`config.mk`:
```
export PLATFORM = ihp-sg13g2
export DESIGN_NAME = seq_frame_tx
export DESIGN_NICKNAME = d
export VERILOG_FILES = /design/src/rtl/seq_frame_tx.sv
export SDC_FILE = /design/constraint.sdc
export NUM_CORES = 1
export LEC_CHECK = 0
export BUFFER_PORTS_ARGS = -buffer_cell sg13g2_buf_1
export CAP_MARGIN = 10
export CORE_AREA = 24 24 87 90
export CTS_CLUSTER_DIAMETER = 120
export DETAILED_ROUTE_END_ITERATION = 7
export DIE_AREA = 0 0 111 114
export GPL_TIMING_DRIVEN = 0
export PLACE_DENSITY = 0.55
export SLEW_MARGIN = 20
export SYNTH_ARGS = -nofsm -noshare
export SYNTH_HDL_FRONTEND = slang
export SYNTH_SLANG_ARGS = --single-unit
export TNS_END_PERCENT = 5
```
`constraint.sdc`:
```
create_clock -name Clock -period 1.6 [get_ports Clock]
set_input_delay 0.24 -clock Clock [delete_from_list [all_inputs] [get_ports Clock]]
set_output_delay 0.24 -clock Clock [all_outputs]
set_load 0.1 [all_outputs]
```
`src/rtl/seq_frame_tx.sv`:
```
// Serial frame transmitter: 3-bit words go out MSB first in back-to-back frames,
// aligned to the sequence detector's Start/bit1/bit2 framing.
module seq_frame_tx #(
    parameter int          CNT_W     = 8,
    parameter logic [2:0]  IDLE_WORD = 3'b000
) (
    input  logic             Clock,
    input  logic             Reset,
    input  logic [2:0]       data_in,
    input  logic             data_valid,
    output logic             data_ready,
    input  logic             guard_en,
    output logic             Dout,
    output logic             frame_start,
    output logic [1:0]       bit_index,
    output logic             subst_flag,
    output logic             err_pred,
    output logic [CNT_W-1:0] frame_count
);

    generate
        if (IDLE_WORD == 3'b111) begin : g_bad_idle
            $error("seq_frame_tx: IDLE_WORD must not be the forbidden frame 3'b111");
        end
    endgenerate

    typedef enum logic [1:0] {
        BIT0 = 2'd0,
        BIT1 = 2'd1,
        BIT2 = 2'd2
    } bit_e;

    bit_e             state_q, state_d;
    logic [2:0]       fr_q, fr_d;
    logic             subst_q, subst_d;
    logic [CNT_W-1:0] cnt_q, cnt_d;

    always_ff @(posedge Clock or negedge Reset) begin
        if (!Reset) begin
            state_q <= BIT0;
            fr_q    <= IDLE_WORD;
            subst_q <= 1'b0;
            cnt_q   <= '0;
        end else begin
            state_q <= state_d;
            fr_q    <= fr_d;
            subst_q <= subst_d;
            cnt_q   <= cnt_d;
        end
    end

    // The next frame is loaded only at the last bit edge, so the line never bubbles.
    always_comb begin
        state_d     = BIT0;
        fr_d        = fr_q;
        subst_d     = subst_q;
        cnt_d       = cnt_q;
        Dout        = fr_q[0];
        frame_start = 1'b0;
        data_ready  = 1'b0;
        err_pred    = 1'b0;
        case (state_q)
            BIT0: begin
                state_d     = BIT1;
                Dout        = fr_q[2];
                frame_start = 1'b1;
            end
            BIT1: begin
                state_d = BIT2;
                Dout    = fr_q[1];
            end
            BIT2: begin
                state_d    = BIT0;
                Dout       = fr_q[0];
                data_ready = 1'b1;
                err_pred   = (fr_q == 3'b111);
                cnt_d      = cnt_q + CNT_W'(1);
                subst_d    = 1'b0;
                if (data_valid) begin
                    if (guard_en && (data_in == 3'b111)) begin
                        fr_d    = 3'b110;
                        subst_d = 1'b1;
                    end else begin
                        fr_d = data_in;
                    end
                end else begin
                    fr_d = IDLE_WORD;
                end
            end
            default: state_d = BIT0;
        endcase
    end

    assign bit_index   = state_q;
    assign subst_flag  = subst_q;
    assign frame_count = cnt_q;

endmodule

```
==> results of run 1 <==
[how the worst max path moves through the flow]
| stage | end | cells after the start | slack, ps | startpoint |
|---|---|---|---|---|
| 2_1_floorplan | err_pred | 2 | 2 | bit_index[0]$_DFF_PN0_ |
| 3_3_place_gp | err_pred | 3 | 460 | bit_index[0]$_DFF_PN0_ |
| 3_5_place_dp | data_ready | 5 | 290 | bit_index[0]$_DFF_PN0_ |
| 4_1_cts | data_ready | 5 | 80 | bit_index[0]$_DFF_PN0_ |
| 5_1_grt | data_ready | 5 | 10 | bit_index[0]$_DFF_PN0_ |
| 6_report | data_ready | 5 | 110 | bit_index[0]$_DFF_PN0_ |
[power by group through the flow]
| stage | registers (mW) | clock network, mW | logic, mW |
|---|---|---|---|
| detailed placement | 0.477 | 0 | 0.0218 |
| global placement | 0.477 | 0 | 0.0204 |
| CTS | 0.466 | 0.117 | 0.0219 |
| finish | 0.467 | 0.111 | 0.0217 |
| global route | 0.465 | 0.127 | 0.0248 |
| floorplan | 0.478 | 0 | 0.00916 |
[registers in the layout (all words and copies together) (netlist names)]
signal	flops
frame_count	8
subst_flag	1
bit_index	2
fr_q	3
[kinds of logic (layout without fill, tap and decap cells)]
family,after synthesis,after routing
AOI/OAI and AO/OA,5,5
buffers and inverters,5,33
and+or+nand+nor,21,21
xor gates and xnor gates,8,8
DFF,14,14
muxes,1,1
[cells in the mapped netlist]
| master | n | area [um2] |
|---|---|---|
| nand2b_2 | 1 | 14.52 |
| and3_1 | 1 | 12.70 |
| buf_8 | 1 | 23.59 |
| nor2b_1 | 1 | 9.072 |
| o21ai_1 | 4 | 36.29 |
| mux2_2 | 1 | 19.96 |
| dfrbpq_1 | 14 | 685.8 |
| xnor2_1 | 8 | 116.1 |
| nand3_1 | 5 | 45.36 |
| and2_1 | 2 | 18.14 |
| nand4_1 | 4 | 43.55 |
| nand2_1 | 4 | 29.03 |
| a21oi_1 | 1 | 9.072 |
| inv_1 | 3 | 16.33 |
| nor2_1 | 2 | 14.52 |
| nor4_1 | 1 | 10.89 |
| inv_4 | 1 | 10.89 |
[final cells by class]
cell class,count,area share
sequential,14,0.5142
multi-input combinational,35,0.2917
timing repair buffer,24,0.1303
clock buffer,4,0.02578
inverter,4,0.02035
buffer,1,0.01764
[through the flow]
step | setup WS, ps | cells
6_report | 110.1 | 82
5_1_grt | 10.08 | 82
4_1_cts | 79.41 | 82
3_5_place_dp | 289.6 | 78
3_3_place_gp | 464.0 | 75
2_1_floorplan | 1.611 | 54
[per-layer routing]
metal   part of all wire  routed length (um)  vias up
Metal3              0.53                1051        4
Metal4            0.0035                   7        0
Metal2              0.47                 941      202
Metal5                 0                   0        -
Metal1                 -                   -      249
[worst max-delay path: stages, from the launching register on]
cell and delay, ps:
dfrbpq_1 230, nand2b_2 180, inv_4 70, buf_8 80
buf_1 150, buf_1 380
==> results.md, run 1 <==
- Maximum operating frequency: 0.6712 GHz
- Final Slew Violations: 0
- CP Class: reg2out
- Worst r2r dst: fr_q[0]$_DFFE_PN0P_
- RSZ-0062 raised after global routing: false
- Hold path startpoint: data_in[1]
- Gp weighted congestion: 0.5184
- Path depth of the worst reg2reg path: 6
- Psw: 82.61 uW
- Final Util: 0.3516
- Number of setup buffers added after CTS: 0
- Tap Count: 0
- Status: finished, final reports clean
- Sw Share: 0.1378
- Tightest Pin Transition: 432.7 ps
- Synth cell types: 17
- Total wire length: 2001 um
- Syn-to-layout area delta: 19.84%
- Yosys warns: 1
- WL/cell: 24.40 um
- Xor and xnor fraction of the mapped netlist area: 0.1041
- Max FO, Critical Path: 8
- Most common library cell in the layout ignoring fill and taps: buf_1
- Worst hold endpoint: fr_q[1]$_DFFE_PN0P_
- Synth Net Count: 61
- FF+latch area: 687.7 um2
- Starting Density: 0.2934
- Register area share after synthesis: 0.6146
- CTS tree: done
- First-pass GRT wire length: 3232 um
- R2r startpoint: bit_index[0]$_DFF_PN0_
- Total grt overflow: 0
- Cell Area, Synth: 1116 um2
- CTS Sinks: 14
- Vias: 455
- IR drop worst, VDD: 0.9920 mV
- Synth Register Bits: 14
- Final hold vios: 0
- Clock period minus worst slack: 1490 ps
- Die H: 114 um
- Ant. Diodes: 0
- Syn Inst Count: 54
- Drt first pass iters: 4
- Max-Cap Viols: 0
- Vias per cell: 5.549
- DRC Markers: 0
- Core Region: 3803 um2
- CP Capture Type: output port
- Comb pwr share: 0.036
- Static Leak: 159.0 nW
- Worst hold slack: 242.8 ps
- I/O pin total: 22
- Pwr Total: 599.6 uW
- Power Dens Cells: 448.4 nW/um2
- Die ar.: 12650 um2
- Type of the worst min-delay path: in2reg
- Pint: 516.8 uW
- Clock Power Share: 0.185
- Reg clk slew, reported paths: 70 ps
- 1st-iter DRT viols: 8
- Post-CTS Hold Fix Bufs: 0
- Area after DPL: 1303 um2
- Grt Metal3 use: 0.04376
- Final Skew: 8.920 ps
- Post_cts resized: 0
- Clock buffer count from CTS: 3
- Most frequent cells in the layout: buf_1, dfrbpq_1, xnor2_1, nand3_1
- Count of final setup violators: 0
- Worst relative slew slack: 0.8274
- Max-fanout violation count: 0
- Post-synthesis mux area share: 0.01789
- WHS Path Cells: 3
- Hpwl dp: 1694 um
- Die Wd: 111 um
- Simple-gate share of the synthesized area: 0.1772
- Post-route ant nets: 0
- Avg Cell Area, Syn: 20.66 um2
- H-tree levels: 1
- Share of cells above drive strength 1: 0.1098
- Vias in the first global route: 505
- Metal4 Track Usage GR: 0
- GR Util All Layers: 0.02408
- Worst-Skew Late Latency: 170 ps
- Row cnt: 16
- Reg-to-reg slack, setup: 560 ps
- Fin area: 1337 um2
- Initial antenna violation count: 0
- Multi-input combinational cell area: 390.1 um2
- Critical Path RT: 1360 ps
- GRT Max-Usage Layer: Metal2
- Final TNS setup: 0 ps
- Largest net degree at the start of global routing: 9
- Root buffer cell: buf_2
- NumNets Final: 90
- Largest family of logic cells by synthesized area: simple AND/OR/NAND/NOR gates
- Compound-Gate Fraction of Synth Area: 0.04065
- Critical Path AT: 1250 ps
- Seq pwr share: 0.779
- Crit path launch type: flip-flop
- Port Buf Inserts: 21
- Period utilisation layout: 0.9312
- Metal2 Use GR: 0.05361
- Fillers: 250
- Clk buf depth: 2
(Power assumes the default switching activity.)
==> run 2, diff against run 1 <==
--- a/config.mk
+++ b/config.mk
@@ -7,12 +7,14 @@
 export LEC_CHECK = 0
 export BUFFER_PORTS_ARGS = -buffer_cell sg13g2_buf_1
 export CAP_MARGIN = 10
-export CORE_AREA = 24 24 87 90
+export CELL_PAD_IN_SITES_DETAIL_PLACEMENT = 1
+export CELL_PAD_IN_SITES_GLOBAL_PLACEMENT = 1
+export CORE_AREA = 18 18 81 84
 export CTS_CLUSTER_DIAMETER = 120
 export DETAILED_ROUTE_END_ITERATION = 7
-export DIE_AREA = 0 0 111 114
+export DIE_AREA = 0 0 99 102
 export GPL_TIMING_DRIVEN = 0
-export PLACE_DENSITY = 0.55
+export PLACE_DENSITY = 0.65
 export SLEW_MARGIN = 20
 export SYNTH_ARGS = -nofsm -noshare
 export SYNTH_HDL_FRONTEND = slang
==> results.md, run 2 (synthesis gave the netlist of run 1 again) <==
- Status: finished, final reports clean
- H-tree levels: 1
- Largest net degree at the start of global routing: 9
- Fillers: 300
- Type of the worst min-delay path: in2reg
- Initial antenna violation count: 0
- Max FO, Critical Path: 8
- Tightest Pin Transition: 430.7 ps
- Post-CTS Hold Fix Bufs: 0
- Starting Density: 0.2783
- Power Dens Cells: 452.0 nW/um2
- CTS Sinks: 14
- Share of cells above drive strength 1: 0.1220
- Post-route ant nets: 0
- Vias: 445
- Vias per cell: 5.427
- Clock buffer count from CTS: 3
- CP Class: reg2out
- Row cnt: 17
- Post-route insts no fill: 82
- Metal4 Track Usage GR: 0
- Max-Cap Viols: 0
- Metal2 Use GR: 0.07287
- IR drop worst, VDD: 2.871 mV
- CTS tree: done
- Root buffer cell: buf_2
- Most common library cell in the layout ignoring fill and taps: buf_1
- Reg clk slew, reported paths: 80 ps
- Ant. Diodes: 0
- Final Slew Violations: 0
- Gp weighted congestion: 0.4965
- Port Buf Inserts: 21
- Final hold vios: 0
- First-pass GRT wire length: 3398 um
- Grt Metal3 use: 0.05351
- Cells after DPL: 78
- 1st-iter DRT viols: 32
- Crit path launch type: flip-flop
- Static Leak: 163.8 nW
- GR Util All Layers: 0.03118
- Syn-to-layout area delta: 20.00%
- Worst hold slack: 239.9 ps
- DRC Markers: 0
- Max-fanout violation count: 0
- Hpwl dp: 1687 um
- Clk buf depth: 2
- Maximum operating frequency: 0.7324 GHz
- Worst-Skew Late Latency: 180 ps
- Reg-to-reg slack, setup: 590 ps
- Die ar.: 10100 um2
- Critical Path RT: 1360 ps
- Final TNS setup: 0 ps
- NumNets Final: 90
- WL/cell: 24.74 um
- Clock period minus worst slack: 1365 ps
- Die H: 102 um
- CP Capture Type: output port
- Critical Path AT: 1130 ps
- RSZ-0062 raised after global routing: false
- Most frequent cells in the layout: buf_1, dfrbpq_1, xnor2_1, nand3_1
- Worst relative slew slack: 0.8282
- I/O pin total: 22
- Count of final setup violators: 0
- Tap Count: 0
- Die Wd: 99 um
- Drt first pass iters: 3
- Final Skew: 3.939 ps
- Total grt overflow: 0
- Total wire length: 2029 um
- Core Region: 4010 um2
- Max reg flops: 8
- GRT Max-Usage Layer: Metal2
- Period utilisation layout: 0.8534
- Vias in the first global route: 526
[run 2: worst max-delay path: stages, from the launching register on]
cell,delay (ps)
dfrbpq_1,230
nand2b_2,180
inv_4,70
buf_8,80
buf_1,140
buf_2,250
[run 2: metal layers]
layer / vias up / wire length [um]
Metal5: - / 0
Metal3: 0 / 1015
Metal2: 195 / 1013
Metal4: 0 / 0
Metal1: 250 / -
[run 2: per-stage QoR]
stage	cell area, um2	setup WS (ps)	power [mW]	utilization
floorplan	1129	1.611	0.4875	-
finish	1339	234.6	0.6052	0.3339
global route	1339	120.9	0.6224	0.3339
global placement	1281	471.4	0.4975	0.3195
detailed placement	1303	299.3	0.4994	0.3249
CTS	1337	78.91	0.6089	0.3335
[run 2: area by class of cell]
class,count,area [um2],area share
sequential,14,687.7,0.5135
buffer,1,23.59,0.01762
clock buffer,4,34.47,0.02575
inverter,4,27.22,0.02033
timing repair buffer,24,176.0,0.1314
multi-input combinational,35,390.1,0.2913
[run 2: path summary, 6_finish.rpt]
kind,depth (start not counted),start,endpoint
max reg2reg,6,bit_index[0]$_DFF_PN0_,fr_q[0]$_DFFE_PN0P_
max in group asynchronous,2,Reset,frame_count[0]$_DFFE_PN0P_
min,3,data_in[1],fr_q[1]$_DFFE_PN0P_
min reg2reg,1,bit_index[1]$_DFF_PN0_,bit_index[1]$_DFF_PN0_
min in group asynchronous,2,Reset,frame_count[3]$_DFFE_PN0P_
max,5,bit_index[0]$_DFF_PN0_,data_ready
[run 2: where the power goes]
part | switching [mW] | internal [mW]
Clock | 0.0715 | 0.0448
Sequential | 0.00108 | 0.465
Combinational | 0.0161 | 0.00598
Total | 0.0887 | 0.516
[run 2: timing repair]
action | 4_1_cts | 5_1_grt
setup endpoints to repair | 0 | 1
setup buffers | 0 | 0
resized for setup | 0 | 1
==> run 3, diff against run 2 <==
==> constraint.sdc (replaced) <==
create_clock -name Clock -period 1.3 [get_ports Clock]
set_input_delay 0.195 -clock Clock [delete_from_list [all_inputs] [get_ports Clock]]
set_output_delay 0.195 -clock Clock [all_outputs]
set_load 0.1 [all_outputs]
==> results.md, run 3 (synthesis gave the netlist of run 1 again) <==
- Clock Power Share: 0.173
- Max-Cap Viols: 0
- Crit path launch type: flip-flop
- IR drop worst, VDD: 3.423 mV
- Power Dens Cells: 540.5 nW/um2
- CTS tree: done
- Max reg flops: 8
- Final Skew: 0.6321 ps
- I/O pin total: 22
- Critical Path AT: 980 ps
- Fin area: 1352 um2
- WL/cell: 24.74 um
- CP max stage cell: buf_1
- Ant. Diodes: 0
- Period utilisation layout: 0.9060
- Type of the worst min-delay path: in2reg
- Drt first pass iters: 3
- NumNets Final: 90
- Comb pwr share: 0.037
- Clock buffer count from CTS: 3
- GR Util All Layers: 0.03066
- CTS Sinks: 14
- Die ar.: 10100 um2
- Critical Path RT: 1110 ps
- Static Leak: 165.3 nW
- Vias: 443
- Die Wd: 99 um
- Clock period minus worst slack: 1178 ps
- Post-route ant nets: 0
- Row cnt: 17
- Tightest Pin Transition: 423.3 ps
- Reg clk slew, reported paths: 70 ps
- Worst setup margin: 122.3 ps
- Hpwl dp: 1682 um
- Total grt overflow: 0
- Status: finished, final reports clean
- Share of cells above drive strength 1: 0.1605
- Worst relative slew slack: 0.8312
- Metal2 wire length: 968 um
- Worst-Skew Late Latency: 170 ps
- Hold path startpoint: data_in[1]
- Core Region: 4010 um2
- DR WL Metal4: 4 um
- Final hold vios: 0
- CP Class: reg2out
- Most common library cell in the layout ignoring fill and taps: buf_1
- 1st-iter DRT viols: 20
- DRC Markers: 0
- Root buffer cell: buf_2
- Area after DPL: 1305 um2
- Die H: 102 um
- Count of final setup violators: 0
- Worst path max stage delay: 350 ps
- Starting Density: 0.2783
- Gp weighted congestion: 0.4936
- H-tree levels: 1
- Pre-CTS WS: 58.63 ps
- Critical Path, Cell by Cell: mux2_2 -> nor2_1 -> a21oi_1 -> buf_1
- Sw Share: 0.1383
- Max FO, Critical Path: 5
- Metal3 wire length: 1031 um
- Post-CTS Hold Fix Bufs: 0
- Clk buf depth: 2
- R2r startpoint: bit_index[0]$_DFF_PN0_
- Pint: 629.3 uW
- Vias in the first global route: 513
- Syn-to-layout area delta: 21.14%
- Largest net degree at the start of global routing: 9
- Vias per cell: 5.469
- Most frequent cells in the layout: buf_1, dfrbpq_1, xnor2_1, nand3_1, buf_2
- Maximum operating frequency: 0.8491 GHz
- Crit path from: bit_index[0]$_DFF_PN0_
- Total wire length: 2004 um
- Port Buf Inserts: 21
- Initial antenna violation count: 0
- Seq pwr share: 0.790
- RSZ-0062 raised after global routing: false
- CP Capture Type: output port
- Tap Count: 0
- Final Slew Violations: 0
- Max-fanout violation count: 0
- Psw: 101.1 uW
- First-pass GRT wire length: 3333 um
[run 3: power groups by stage]
stage	clock [mW]	combinational, mW	sequential [mW]
2_1_floorplan	0	0.0113	0.590
3_3_place_gp	0	0.0254	0.588
3_5_place_dp	0	0.0274	0.589
4_1_cts	0.134	0.0277	0.576
5_1_grt	0.146	0.0298	0.575
6_report	0.126	0.0273	0.577
[run 3: per-layer routing]
layer | up-vias | global-route usage | share of wire
Metal5 | - | 0 | 0
Metal4 | 0 | 0 | 0.0020
Metal3 | 2 | 0.05500 | 0.51
Metal2 | 191 | 0.06864 | 0.48
Metal1 | 250 | - | -
[run 3: path summary, 6_finish.rpt]
check	endpoint	slack, ps	depth (start not counted)
max	Dout	120	4
min	fr_q[1]$_DFFE_PN0P_	200	3
max reg2reg	fr_q[0]$_DFFE_PN0P_	350	6
min reg2reg	frame_count[7]$_DFFE_PN0P_	290	1
max in group asynchronous	frame_count[0]$_DFFE_PN0P_	820	2
min in group asynchronous	frame_count[3]$_DFFE_PN0P_	410	2
[run 3: area by class of cell]
cell class / instances / area, um2
fillers: 283 / 2658
clock buffers: 3 / 27.22
plain buffers: 1 / 23.59
repair buffers: 24 / 194.1
multi-input cells: 35 / 390.1
flip-flops and latches: 14 / 689.5
inverters: 4 / 27.22
[run 3: through the flow]
stage | power, mW | setup TNS (ps) | util | hold WS, ps | std cells
floorplan | 0.6015 | -185.3 | - | 292.0 | 54
global placement | 0.6137 | 0 | 0.3199 | 269.9 | 75
detailed placement | 0.6161 | 0 | 0.3253 | 272.0 | 78
CTS | 0.7381 | 0 | 0.3344 | 187.9 | 81
global route | 0.7512 | 0 | 0.3371 | 197.7 | 81
finish | 0.7306 | 0 | 0.3371 | 197.8 | 81
[run 3: critical path: cells and delay by family (launching register included)]
kind | cells | cell delay [ps]
compound gates | 1 | 60
simple gates | 1 | 30
buf+inv | 1 | 350
mux | 1 | 140
flops | 1 | 220
[run 3: repair_timing]
| item | CTS | global route |
|---|---|---|
| endpoints found under the setup margin | 2 | 1 |
| setup buffers | 0 | 0 |
| cloned | 0 | 0 |
| gates resized for setup | 3 | 2 |
| pin swaps | 0 | 0 |
